## src/rtl/fnd_scan_controller_pkg.sv

```systemverilog
// rtl/fnd_scan_controller_pkg.sv - shared FSM states, digit positions and common encodings for the FND scanner
package fnd_scan_controller_pkg;

  typedef enum logic [1:0] {
    ST_IDLE  = 2'd0,
    ST_BLANK = 2'd1,
    ST_ON    = 2'd2
  } state_t;

  localparam logic [1:0] DIGIT_ONES      = 2'd0;
  localparam logic [1:0] DIGIT_TENS      = 2'd1;
  localparam logic [1:0] DIGIT_HUNDREDS  = 2'd2;
  localparam logic [1:0] DIGIT_THOUSANDS = 2'd3;

  localparam logic [3:0] COM_ALL_OFF = 4'b1111;

  // Active-low one-cold common for a digit position.
  function automatic logic [3:0] com_select(input logic [1:0] digit);
    logic [3:0] com;
    case (digit)
      DIGIT_ONES:     com = 4'b1110;
      DIGIT_TENS:     com = 4'b1101;
      DIGIT_HUNDREDS: com = 4'b1011;
      default:        com = 4'b0111;
    endcase
    return com;
  endfunction

endpackage

```

## src/rtl/fnd_scan_controller_prescaler.sv

```systemverilog
// rtl/fnd_scan_controller_prescaler.sv - slot-rate divider, counts 0..DIV-1 and flags the last cycle
module fnd_scan_controller_prescaler #(
  parameter int DIV = 10
) (
  input  logic i_clk,
  input  logic i_reset,
  input  logic i_clear,
  output logic o_tick
);

  localparam int CW = (DIV > 1) ? $clog2(DIV) : 1;

  logic [CW-1:0] r_count;

  always_ff @(posedge i_clk) begin
    if (i_reset || i_clear) begin
      r_count <= '0;
    end else if (r_count == CW'(DIV - 1)) begin
      r_count <= '0;
    end else begin
      r_count <= r_count + CW'(1);
    end
  end

  assign o_tick = (r_count == CW'(DIV - 1));

endmodule

```

## src/rtl/fnd_scan_controller.sv

```systemverilog
// rtl/fnd_scan_controller.sv - 4-digit FND scan sequencer with per-frame snapshot; option FND_LEADING_ZERO_BLANK_EN
module fnd_scan_controller
  import fnd_scan_controller_pkg::*;
#(
  parameter int CLK_HZ       = 100_000_000,
  parameter int SCAN_HZ      = 1_000,
  parameter int BLANK_CYCLES = 1_000
) (
  input  logic       i_clk,
  input  logic       i_reset,
  input  logic       i_enable,
  input  logic [3:0] i_1000_value,
  input  logic [3:0] i_100_value,
  input  logic [3:0] i_10_value,
  input  logic [3:0] i_1_value,
  output logic [1:0] o_digitPosition,
  output logic [3:0] o_fndCom,
  output logic [3:0] o_1000_value,
  output logic [3:0] o_100_value,
  output logic [3:0] o_10_value,
  output logic [3:0] o_1_value,
  output logic       o_frame_tick
);

  localparam int DIV = CLK_HZ / SCAN_HZ;
  localparam int BW  = $clog2(BLANK_CYCLES) + 1;

  state_t        r_state;
  state_t        w_state_next;
  logic          w_tick;
  logic          w_clear;
  logic          w_lit;
  logic [BW-1:0] r_blank_cnt;
  logic [1:0]    r_digit;
  logic [3:0]    r_com;
  logic [3:0]    w_com_next;
  logic [3:0]    r_snap_1000;
  logic [3:0]    r_snap_100;
  logic [3:0]    r_snap_10;
  logic [3:0]    r_snap_1;
  logic          r_frame_tick;

  // Prescaler sits at 0 while idle so the first slot after enable is full length.
  assign w_clear = !i_enable || (r_state == ST_IDLE);

  fnd_scan_controller_prescaler #(
    .DIV(DIV)
  ) u_prescaler (
    .i_clk  (i_clk),
    .i_reset(i_reset),
    .i_clear(w_clear),
    .o_tick (w_tick)
  );

  always_ff @(posedge i_clk) begin
    if (i_reset) begin
      r_state <= ST_IDLE;
    end else begin
      r_state <= w_state_next;
    end
  end

  always_comb begin
    w_state_next = r_state;
    if (!i_enable) begin
      w_state_next = ST_IDLE;
    end else begin
      case (r_state)
        ST_IDLE:  w_state_next = ST_BLANK;
        ST_BLANK: begin
          if (w_tick) begin
            w_state_next = ST_BLANK;
          end else if (r_blank_cnt == BW'(BLANK_CYCLES - 1)) begin
            w_state_next = ST_ON;
          end
        end
        ST_ON:    if (w_tick) w_state_next = ST_BLANK;
        default:  w_state_next = ST_IDLE;
      endcase
    end
  end

`ifdef FND_LEADING_ZERO_BLANK_EN
  always_comb begin
    w_lit = 1'b1;
    case (r_digit)
      DIGIT_TENS:      w_lit = |{r_snap_1000, r_snap_100, r_snap_10};
      DIGIT_HUNDREDS:  w_lit = |{r_snap_1000, r_snap_100};
      DIGIT_THOUSANDS: w_lit = |r_snap_1000;
      default:         w_lit = 1'b1;
    endcase
  end
`else
  assign w_lit = 1'b1;
`endif

  // ON is only ever entered without a slot change, so the current digit is the next digit.
  always_comb begin
    w_com_next = COM_ALL_OFF;
    if (w_state_next == ST_ON && w_lit) begin
      w_com_next = com_select(r_digit);
    end
  end

  always_ff @(posedge i_clk) begin
    if (i_reset) begin
      r_blank_cnt  <= '0;
      r_digit      <= DIGIT_ONES;
      r_com        <= COM_ALL_OFF;
      r_snap_1000  <= '0;
      r_snap_100   <= '0;
      r_snap_10    <= '0;
      r_snap_1     <= '0;
      r_frame_tick <= 1'b0;
    end else begin
      r_com        <= w_com_next;
      r_frame_tick <= 1'b0;
      if (!i_enable) begin
        r_blank_cnt <= '0;
        r_digit     <= DIGIT_ONES;
      end else if (r_state == ST_IDLE) begin
        r_blank_cnt  <= '0;
        r_digit      <= DIGIT_ONES;
        r_snap_1000  <= i_1000_value;
        r_snap_100   <= i_100_value;
        r_snap_10    <= i_10_value;
        r_snap_1     <= i_1_value;
        r_frame_tick <= 1'b1;
      end else if (w_tick) begin
        r_blank_cnt <= '0;
        r_digit     <= r_digit + 2'd1;
        if (r_digit == DIGIT_THOUSANDS) begin
          r_snap_1000  <= i_1000_value;
          r_snap_100   <= i_100_value;
          r_snap_10    <= i_10_value;
          r_snap_1     <= i_1_value;
          r_frame_tick <= 1'b1;
        end
      end else if (r_state == ST_BLANK) begin
        r_blank_cnt <= r_blank_cnt + BW'(1);
      end
    end
  end

  assign o_digitPosition = r_digit;
  assign o_fndCom        = r_com;
  assign o_1000_value    = r_snap_1000;
  assign o_100_value     = r_snap_100;
  assign o_10_value      = r_snap_10;
  assign o_1_value       = r_snap_1;
  assign o_frame_tick    = r_frame_tick;

endmodule

```

## config.mk

```make
export PLATFORM = asap7
export DESIGN_NAME = fnd_scan_controller
export DESIGN_NICKNAME = d
export VERILOG_FILES = /design/src/rtl/fnd_scan_controller_pkg.sv /design/src/rtl/fnd_scan_controller_prescaler.sv /design/src/rtl/fnd_scan_controller.sv
export SDC_FILE = /design/constraint.sdc
export NUM_CORES = 1
export LEC_CHECK = 0
export BUFFER_PORTS_ARGS = -buffer_cell BUFx2_ASAP7_75t_R
export CORE_MARGIN = 1.5
export CORE_UTILIZATION = 51
export CORNER = TC
export DETAILED_ROUTE_END_ITERATION = 10
export PLACE_DENSITY = 0.77
export SETUP_SLACK_MARGIN = 2.0
export SLEW_MARGIN = 20
export SYNTH_ARGS = -nofsm -noshare
export SYNTH_HDL_FRONTEND = slang
export SYNTH_SLANG_ARGS = --single-unit
```

## constraint.sdc

```tcl
# times in ps, capacitances in fF
create_clock -name i_clk -period 330 [get_ports i_clk]
set_input_delay 16.5 -clock i_clk [delete_from_list [all_inputs] [get_ports i_clk]]
set_output_delay 16.5 -clock i_clk [all_outputs]
set_load 1 [all_outputs]
```

==> results of run 1 <==
layout by cell type, fill, tap and decap left out, drive strengths merged:
cell    instances
BUF            73
DFFHQN         53
INV            34
OR3            21
OA211          19
AND3           18
AO21           17
NAND2          17
AND2           11
OR4             8
OAI21           7
OR2             6
OR5             5
XOR2            5
XNOR2           4
NOR2            2
NOR3            1
OA21            1
AOI21           1
per-layer routing:
layer  GRT usage  vias to the layer above  share of wire  wire (µm)
M1             -                      934              -          -
M2         0.138                     1161           0.44        244
M5        0.0191                        0          0.038         21
M3         0.103                       90           0.45        250
M4        0.0205                       21          0.072         40
M6             0                        0              0          0
M7             0                        -              0          0
final cells by class:
type / instances / area, µm²
tap: 58 / 1.69
timing repair buffer: 66 / 4.91
multi-input combinational: 143 / 14.4
inverter: 33 / 1.44
clock inverter: 1 / 0.0729
sequential: 53 / 15.5
fill: 305 / 23.3
clock buffer: 7 / 0.919
sequential cells by signal, indices dropped and copies added (netlist names):
register             count
o_1000_value             4
o_100_value              4
o_10_value               4
o_1_value                4
o_digitPosition          2
o_fndCom                 4
o_frame_tick             1
r_blank_cnt             11
r_state                  2
u_prescaler.r_count     17
report_power, final:
part	internal [mW]	leakage, nW	switching [mW]
combinational	0.0177	21.9	0.0132
clock	0.0523	1.27	0.0610
sequential	0.194	11.7	0.00145
total	0.264	34.8	0.0757
worst min-delay path by stage:
stage | startpoint | endpoint | slack (ps)
global route | i_enable | o_digitPosition[0] | 1
detailed placement | i_reset | o_digitPosition[1] | 58
finish | i_enable | o_digitPosition[0] | 4
global placement | i_reset | o_digitPosition[1] | 59
CTS | i_1_value[2] | o_1_value[2] | 0.5
floorplan | i_reset | o_digitPosition[1] | 37
what timing repair did:
action	4_1_cts	5_1_grt
hold buffers	17	1
endpoints found under the hold margin	17	1
setup buffers	0	0
per-stage QoR:
step,cells,utilization,total power [mW],hold WS (ps)
after global placement,335,0.588,0.231,58.7
after detailed placement,335,0.588,0.231,58.1
after global routing,361,0.625,0.349,1.01
after CTS,360,0.624,0.341,0.498
after floorplan,239,-,0.221,37.3
final,361,0.625,0.339,3.58
tightest hold or removal path: stages:
cell    delay [ps]
BUFx2           17
INVx1           10
OR3x1           24
NOR2x1          15
cell families (layout without fill, tap and decap cells):
family / after synthesis / after routing / synth area share
buffers and inverters: 43 / 107 / 0.0780
and+or+nand+nor: 89 / 89 / 0.253
xor gates and xnor gates: 9 / 9 / 0.0446
AOI/OAI and AO/OA: 45 / 45 / 0.147
DFF: 53 / 53 / 0.478
==> impl_metrics.py, run 1 <==
metrics = {
    "sta": {
        "timing.final.crit_share": 0.946,
        "period_minus_slack_ps": 312,
        "fin_worst_skew_ps": 6.75,
        "setup_slack_ps": 17.9,
        "setup_viol": 0,
        "slew_violations": 0,
        "slew_headroom": 0.594,
        "hold_viol_final": 0,
        "grt_setup_unrepaired": "no",
        "max_freq_mhz": 3200,
        "worstMarginPinSlew_ps": 130,
        "fin_tns_setup_ps": 0,
    },
    "synth": {
        "ys_warn_count": 1,
        "yosys-top-cells-count": "DFFHQNx1, INVx1, OR3x1",
        "synth-main-ff-cell": "DFFHQNx1",
        "ys_seq_area_frac": 0.478,
        "yosys-top-cells-area": "DFFHQNx1, OA211x2, OR3x1",
        "synth_cell_types": 23,
        "netlist_instances": 239,
        "synth-seq-cells": 53,
        "syn-cell-area_um2": 32.3,
        "synth_nets": 258,
        "yosysTopAreaCellShare": 0.478,
        "syn_area_per_cell_um2": 0.135,
        "synth_largest_area_cell": "DFFHQNx1",
        "synthArstFlopShare": 0,
        "post-synth-top-count-cell": "DFFHQNx1",
    },
    "routing": {
        "avgRoutedWirePerCell_um": 1.54,
        "postRouteAntennaNets": 0,
        "vias": 2206,
        "firstDrtPassIters": 4,
        "viasPerCell": 6.11,
        "initialDrtViolationCount": 79,
        "drc": 0,
        "wirelength_um": 557,
    },
    "worst_setup_path": {
        "crit-reg2reg-capture": "u_prescaler.r_count[16]",
        "r2r-start": "u_prescaler.r_count[2]",
        "critPathArrivalTime_ps": 363,
        "cp-start-kind": "register",
        "reg2reg_slack_ps": 18,
        "cp_num_buf_inv": 1,
        "cp.depth": 6,
        "cp_max_fo": 7,
        "cp_slowest_stage_delay_ps": 69,
        "worst_path_max_delay_cell": "DFFHQNx1",
        "timing.critical_path.from": "u_prescaler.r_count[2]",
        "cpMostUsedCell": "OR4x1",
        "rr_worst_depth": 6,
        "path_delay_family": "simple AND/OR/NAND/NOR gates",
        "crit_path_end_kind": "register",
        "required_ps": 381,
        "worstPathCellList": "OR5x1, BUFx3, OR4x1, OR4x1, XOR2x2, AND2x2",
        "critPathKind": "reg2reg",
        "cp-endpoint": "u_prescaler.r_count[16]",
    },
    "clock_tree": {
        "cts_resized": 0,
        "root_buffer": "BUFx2",
        "cts_buffer_depth": 2,
        "path_clk_slew_ps": 45,
        "numCtsBuffers": 5,
        "cts_tree": "done",
        "clock-sinks": 53,
        "htreeDepth": 2,
        "insertion_delay_ps": 59,
    },
    "worst_hold_path": {
        "hold_class": "in2reg",
        "whs_path_depth": 4,
    },
    "floorplan": {
        "die_h_um": 11.0,
        "core_area_um2": 62.2,
        "pin_count": 42,
        "start_util": 0.520,
        "num_rows": 29,
        "dieArea_um2": 120,
        "fp.dieW_um": 11.0,
    },
    "run_status": {
        "run_status": "complete, no violations",
    },
    "finish": {
        "nets": 321,
        "stdcell_area_um2": 38.9,
        "diodes": 0,
        "drive_above_1_share": 0.399,
        "area_delta_synth_final_pct": 20.2,
    },
    "placement": {
        "place_area_um2": 36.6,
        "port_buffers": 41,
        "hpwlAfterDp_um": 405,
        "finalWeightedCongestion": 0.514,
        "dp_slack_ps": 20.6,
    },
    "pwr": {
        "ir_drop_uv": 2240,
        "p_leak_nw": 34.8,
        "cellPowerDensity_mw_per_mm2": 8730,
    },
    "global_routing": {
        "overflow": 0,
        "grt_pass1_vias": 2087,
        "grt_pass1_wl_um": 929,
        "grt_start_max_net_pins": 19,
        "track_usage": 0.0574,
    },
    "flow_run": {
        "drv_cap": 0,
    },
}
No activity file was read; power rests on OpenSTA's default activity.
==> run 2: changes to the inputs <==
Settings changed: PLACE_DENSITY 0.77 to 0.87, SETUP_SLACK_MARGIN 2.0 to 30.0.
==> impl_metrics.py, run 2 (same netlist as run 1, synthesis figures left out) <==
metrics = {
    "flow_run": {
        "drv_cap": 0,
    },
    "pwr": {
        "ir_drop_uv": 3130,
        "p_leak_nw": 37.9,
        "seqPwrFrac": 0.568,
        "power_switching_mw": 0.0811,
        "switching_share": 0.236,
        "internal-power_mw": 0.262,
        "combPwrFrac": 0.094,
        "power_mw": 0.343,
        "cellPowerDensity_mw_per_mm2": 8490,
        "power_frac_clock": 0.338,
    },
    "finish": {
        "largest_reg_flops": 17,
        "final_cell_mix": "BUFx2, DFFHQNx1, INVx1",
        "diodes": 0,
        "num-fill-cells": 310,
        "layout_commonest_cell": "BUFx2",
        "nets": 333,
        "seqCellArea_um2": 15.5,
        "fin_util": 0.651,
        "top_regs": "u_prescaler.r_count: 17 flops, r_blank_cnt: 11 flops",
        "top_register": "u_prescaler.r_count",
        "stdcell_area_um2": 40.5,
        "drive_above_1_share": 0.432,
        "final_cells": 373,
        "area_delta_synth_final_pct": 25.1,
        "multi_input_area_um2": 14.6,
    },
    "worst_setup_path": {
        "r2r-start": "u_prescaler.r_count[0]",
        "required_ps": 391,
        "crit_path_end_kind": "register",
        "critPathArrivalTime_ps": 363,
        "timing.critical_path.from": "u_prescaler.r_count[0]",
        "cp_max_fo": 8,
        "cp-start-kind": "register",
        "critPathKind": "reg2reg",
    },
    "clock_tree": {
        "cts_buffer_depth": 2,
        "clock-sinks": 53,
        "path_clk_slew_ps": 52,
        "insertion_delay_ps": 61,
        "numCtsBuffers": 5,
        "root_buffer": "BUFx2",
        "htreeDepth": 2,
        "cts_tree": "done",
    },
    "placement": {
        "finalWeightedCongestion": 0.496,
        "place_area_um2": 36.6,
        "dp_slack_ps": 25.0,
        "hpwlAfterDp_um": 411,
        "port_buffers": 41,
        "place_inst": 335,
    },
    "sta": {
        "whs_ps": 5.35,
        "grt_setup_unrepaired": "yes",
        "slew_headroom": 0.552,
        "period_minus_slack_ps": 302,
        "setup_slack_ps": 27.7,
        "slew_violations": 0,
        "fin_worst_skew_ps": 7.63,
        "worstMarginPinSlew_ps": 143,
        "hold_viol_final": 0,
        "fin_tns_setup_ps": 0,
        "setup_viol": 0,
        "max_freq_mhz": 3310,
        "timing.final.crit_share": 0.916,
    },
    "routing": {
        "dr_wl_m4_um": 51,
        "firstDrtPassIters": 3,
        "avgRoutedWirePerCell_um": 1.60,
        "drc": 0,
        "postRouteAntennaNets": 0,
        "vias": 2337,
        "initialDrtViolationCount": 72,
        "m2_length_um": 238,
        "wirelength_um": 596,
        "m3_length_um": 290,
        "viasPerCell": 6.27,
    },
    "global_routing": {
        "grt_pass1_wl_um": 949,
        "grt_pass1_vias": 2155,
        "grt_start_max_net_pins": 19,
        "overflow": 0,
        "track_usage": 0.0585,
    },
    "floorplan": {
        "pin_count": 42,
        "fp.dieW_um": 11.0,
        "core_area_um2": 62.2,
        "dieArea_um2": 120,
        "start_util": 0.520,
        "die_h_um": 11.0,
        "num_rows": 29,
    },
    "worst_hold_path": {
        "hold_start": "i_reset",
        "hold_class": "in2reg",
    },
    "run_status": {
        "run_status": "complete, no violations",
    },
}
## run 2: cell types whose count changed in the layout (fill, tap and decap cells not counted), sizes merged
cell	change
BUF	+10
NAND2	+1
CKINVDC	+1
## run 2: critical path, cell delays in order, from the launching register on
cell,delay (ps)
DFFHQNx1,63
OR5x1,53
OR3x1,38
OR4x2,63
BUFx6f,29
AO21x1,21
OA211x2,35
## run 2: metal layers
layer  vias to the layer above  global-route usage  part of all wire
M1                         959                   -                 -
M2                        1241               0.131              0.40
M3                         118               0.115              0.49
M4                          19              0.0208             0.086
M5                           0              0.0161             0.025
M6                           0                   0                 0
M7                           -                   0                 0
## run 2: power by group through the flow
stage | combinational (mW) | sequential (mW) | clock (mW)
6_report | 0.0323 | 0.195 | 0.116
5_1_grt | 0.0340 | 0.195 | 0.124
4_1_cts | 0.0312 | 0.195 | 0.117
3_5_place_dp | 0.0275 | 0.204 | 0
3_3_place_gp | 0.0272 | 0.204 | 0
2_1_floorplan | 0.0175 | 0.204 | 0
## run 2: cell type report
class	count	share of cell area
flip-flops and latches	53	0.382
repair buffers	77	0.150
inverters	33	0.0357
clock buffers	6	0.0198
multi-input cells	144	0.361
clock inverters	2	0.0105
well taps	58	0.0418
## run 2: worst paths after layout
check	depth (start not counted)	endpoint	slack, ps
setup / recovery	6	o_100_value[2]	28
hold / removal	4	o_digitPosition[1]	5
hold reg to reg	2	u_prescaler.r_count[15]	68
setup reg to reg	6	o_100_value[2]	28
## run 2: what timing repair did
| action | 4_1_cts | 5_1_grt |
|---|---|---|
| pin swaps | 3 | 4 |
| cloned | 2 | 0 |
| setup buffers | 2 | 8 |
| endpoints found under the hold margin | 16 | 3 |
| resized for setup | 6 | 2 |
| endpoints found under the setup margin | 29 | 29 |
| hold buffers | 15 | 3 |
==> run 3: changes to the inputs <==
Settings changed: CORE_MARGIN 1.5 to 0.75, CORE_UTILIZATION 51 to 56, PLACE_DENSITY 0.87 to 0.91.
Clock period 330 ps to 320 ps, I/O delays scaled along.
==> impl_metrics.py, run 3 (same netlist as run 1, synthesis figures left out) <==
metrics = {
    "run_status": {
        "run_status": "complete, no violations",
    },
    "global_routing": {
        "track_usage": 0.0824,
        "overflow": 0,
        "top_usage_layer": "M2",
        "grt_pass1_wl_um": 870,
        "m4_usage": 0.0247,
        "m3_usage": 0.161,
        "m2_usage": 0.184,
        "grt_pass1_vias": 2066,
        "grt_start_max_net_pins": 19,
    },
    "worst_setup_path": {
        "cp_max_fo": 17,
        "cp-start-kind": "register",
        "crit_path_end_kind": "register",
        "worst_path_max_delay_cell": "DFFHQNx1",
        "path_delay_family": "simple AND/OR/NAND/NOR gates",
        "cp_num_buf_inv": 0,
        "critPathKind": "reg2reg",
        "cp_slowest_stage_delay_ps": 62,
        "required_ps": 367,
        "critPathArrivalTime_ps": 346,
        "worstPathCellList": "OR5x1, OR3x1, OR4x1, NAND2x2, OA211x2",
    },
    "routing": {
        "m2_length_um": 206,
        "wirelength_um": 552,
        "m3_length_um": 266,
        "avgRoutedWirePerCell_um": 1.50,
        "viasPerCell": 6.40,
        "drc": 0,
        "postRouteAntennaNets": 0,
        "firstDrtPassIters": 4,
        "initialDrtViolationCount": 40,
        "vias": 2363,
        "dr_wl_m4_um": 63,
    },
    "floorplan": {
        "start_util": 0.587,
        "pin_count": 42,
        "die_h_um": 9.10,
        "dieArea_um2": 82.8,
        "num_rows": 27,
        "core_area_um2": 55.1,
        "fp.dieW_um": 9.10,
    },
    "finish": {
        "fin_util": 0.727,
        "num-fill-cells": 255,
        "nets": 333,
        "drive_above_1_share": 0.429,
        "layout_commonest_cell": "BUFx2",
        "top_regs": "u_prescaler.r_count: 17 flops, r_blank_cnt: 11 flops",
        "largest_reg_flops": 17,
        "final_cell_mix": "BUFx2, DFFHQNx1, INVx1",
        "top_register": "u_prescaler.r_count",
        "area_delta_synth_final_pct": 23.9,
        "stdcell_area_um2": 40.1,
        "diodes": 0,
    },
    "sta": {
        "timing.final.crit_share": 0.933,
        "setup_viol": 0,
        "slew_violations": 0,
        "grt_setup_unrepaired": "yes",
        "slew_headroom": 0.601,
        "max_freq_mhz": 3350,
        "period_minus_slack_ps": 298,
        "fin_worst_skew_ps": 6.43,
        "whs_ps": 4.02,
        "setup_slack_ps": 21.5,
        "worstMarginPinSlew_ps": 128,
        "hold_viol_final": 0,
    },
    "clock_tree": {
        "htreeDepth": 2,
        "numCtsBuffers": 5,
        "path_clk_slew_ps": 49,
        "cts_buffer_depth": 2,
        "root_buffer": "BUFx2",
        "clock-sinks": 53,
        "cts_tree": "done",
        "insertion_delay_ps": 59,
    },
    "placement": {
        "place_area_um2": 36.6,
        "port_buffers": 41,
        "finalWeightedCongestion": 0.543,
        "dp_slack_ps": 9.73,
        "hpwlAfterDp_um": 370,
    },
    "pwr": {
        "cellPowerDensity_mw_per_mm2": 8740,
        "p_leak_nw": 38.1,
        "ir_drop_uv": 1860,
    },
    "worst_hold_path": {
        "hold_class": "in2reg",
    },
    "flow_run": {
        "drv_cap": 0,
    },
}
## run 3: final cells by class
cell class	instances	area (µm²)	area share
timing repair buffer	78	6.15	0.154
clock inverter	1	0.0729	0.00182
sequential	53	15.5	0.386
multi-input combinational	143	14.4	0.360
clock buffer	7	0.919	0.0229
inverter	33	1.44	0.0360
tap	54	1.57	0.0393
## run 3: power breakdown
group | internal (mW) | total [mW] | leakage (nW) | switching, mW
logic | 0.0184 | 0.0320 | 25.1 | 0.0136
registers | 0.200 | 0.201 | 11.7 | 0.00166
clock network | 0.0539 | 0.117 | 1.27 | 0.0626
## run 3: worst reg2reg max path, stage delays in order (launching register included)
cell and delay (ps):
DFFHQNx1 62, OR5x1 53, OR3x1 38, OR4x1 53, NAND2x2 37, OA211x2 43
## run 3: worst paths after layout
| check | from | endpoint | slack, ps | cells past startpoint |
|---|---|---|---|---|
| worst min-delay path | i_enable | o_digitPosition[1] | 4 | 4 |
| worst max-delay path | u_prescaler.r_count[3] | o_1_value[2] | 22 | 5 |
| worst max register to register | u_prescaler.r_count[3] | o_1_value[2] | 22 | 5 |
| worst min register to register | u_prescaler.r_count[4] | u_prescaler.r_count[4] | 63 | 2 |
## run 3: what timing repair did
action,4_1_cts,5_1_grt
pin swaps,1,4
cloned,0,0
gates resized for setup,3,0
setup buffers,2,11
endpoints found under the setup margin,22,32
hold endpoints to repair,13,5
hold buffers,12,5
## run 3: per-stage QoR
| stage | TNS [ps] | instances | total power [mW] |
|---|---|---|---|
| floorplan | -26.4 | 239 | 0.228 |
| global placement | 0 | 331 | 0.238 |
| detailed placement | 0 | 331 | 0.238 |
| CTS | 0 | 353 | 0.349 |
| global route | 0 | 369 | 0.359 |
| finish | 0 | 369 | 0.350 |
## run 3: metal layers
layer | vias to the layer above | share of wire
M7 | - | 0
M6 | 0 | 0
M4 | 22 | 0.11
M3 | 143 | 0.48
M2 | 1240 | 0.37
M1 | 958 | -
M5 | 0 | 0.029
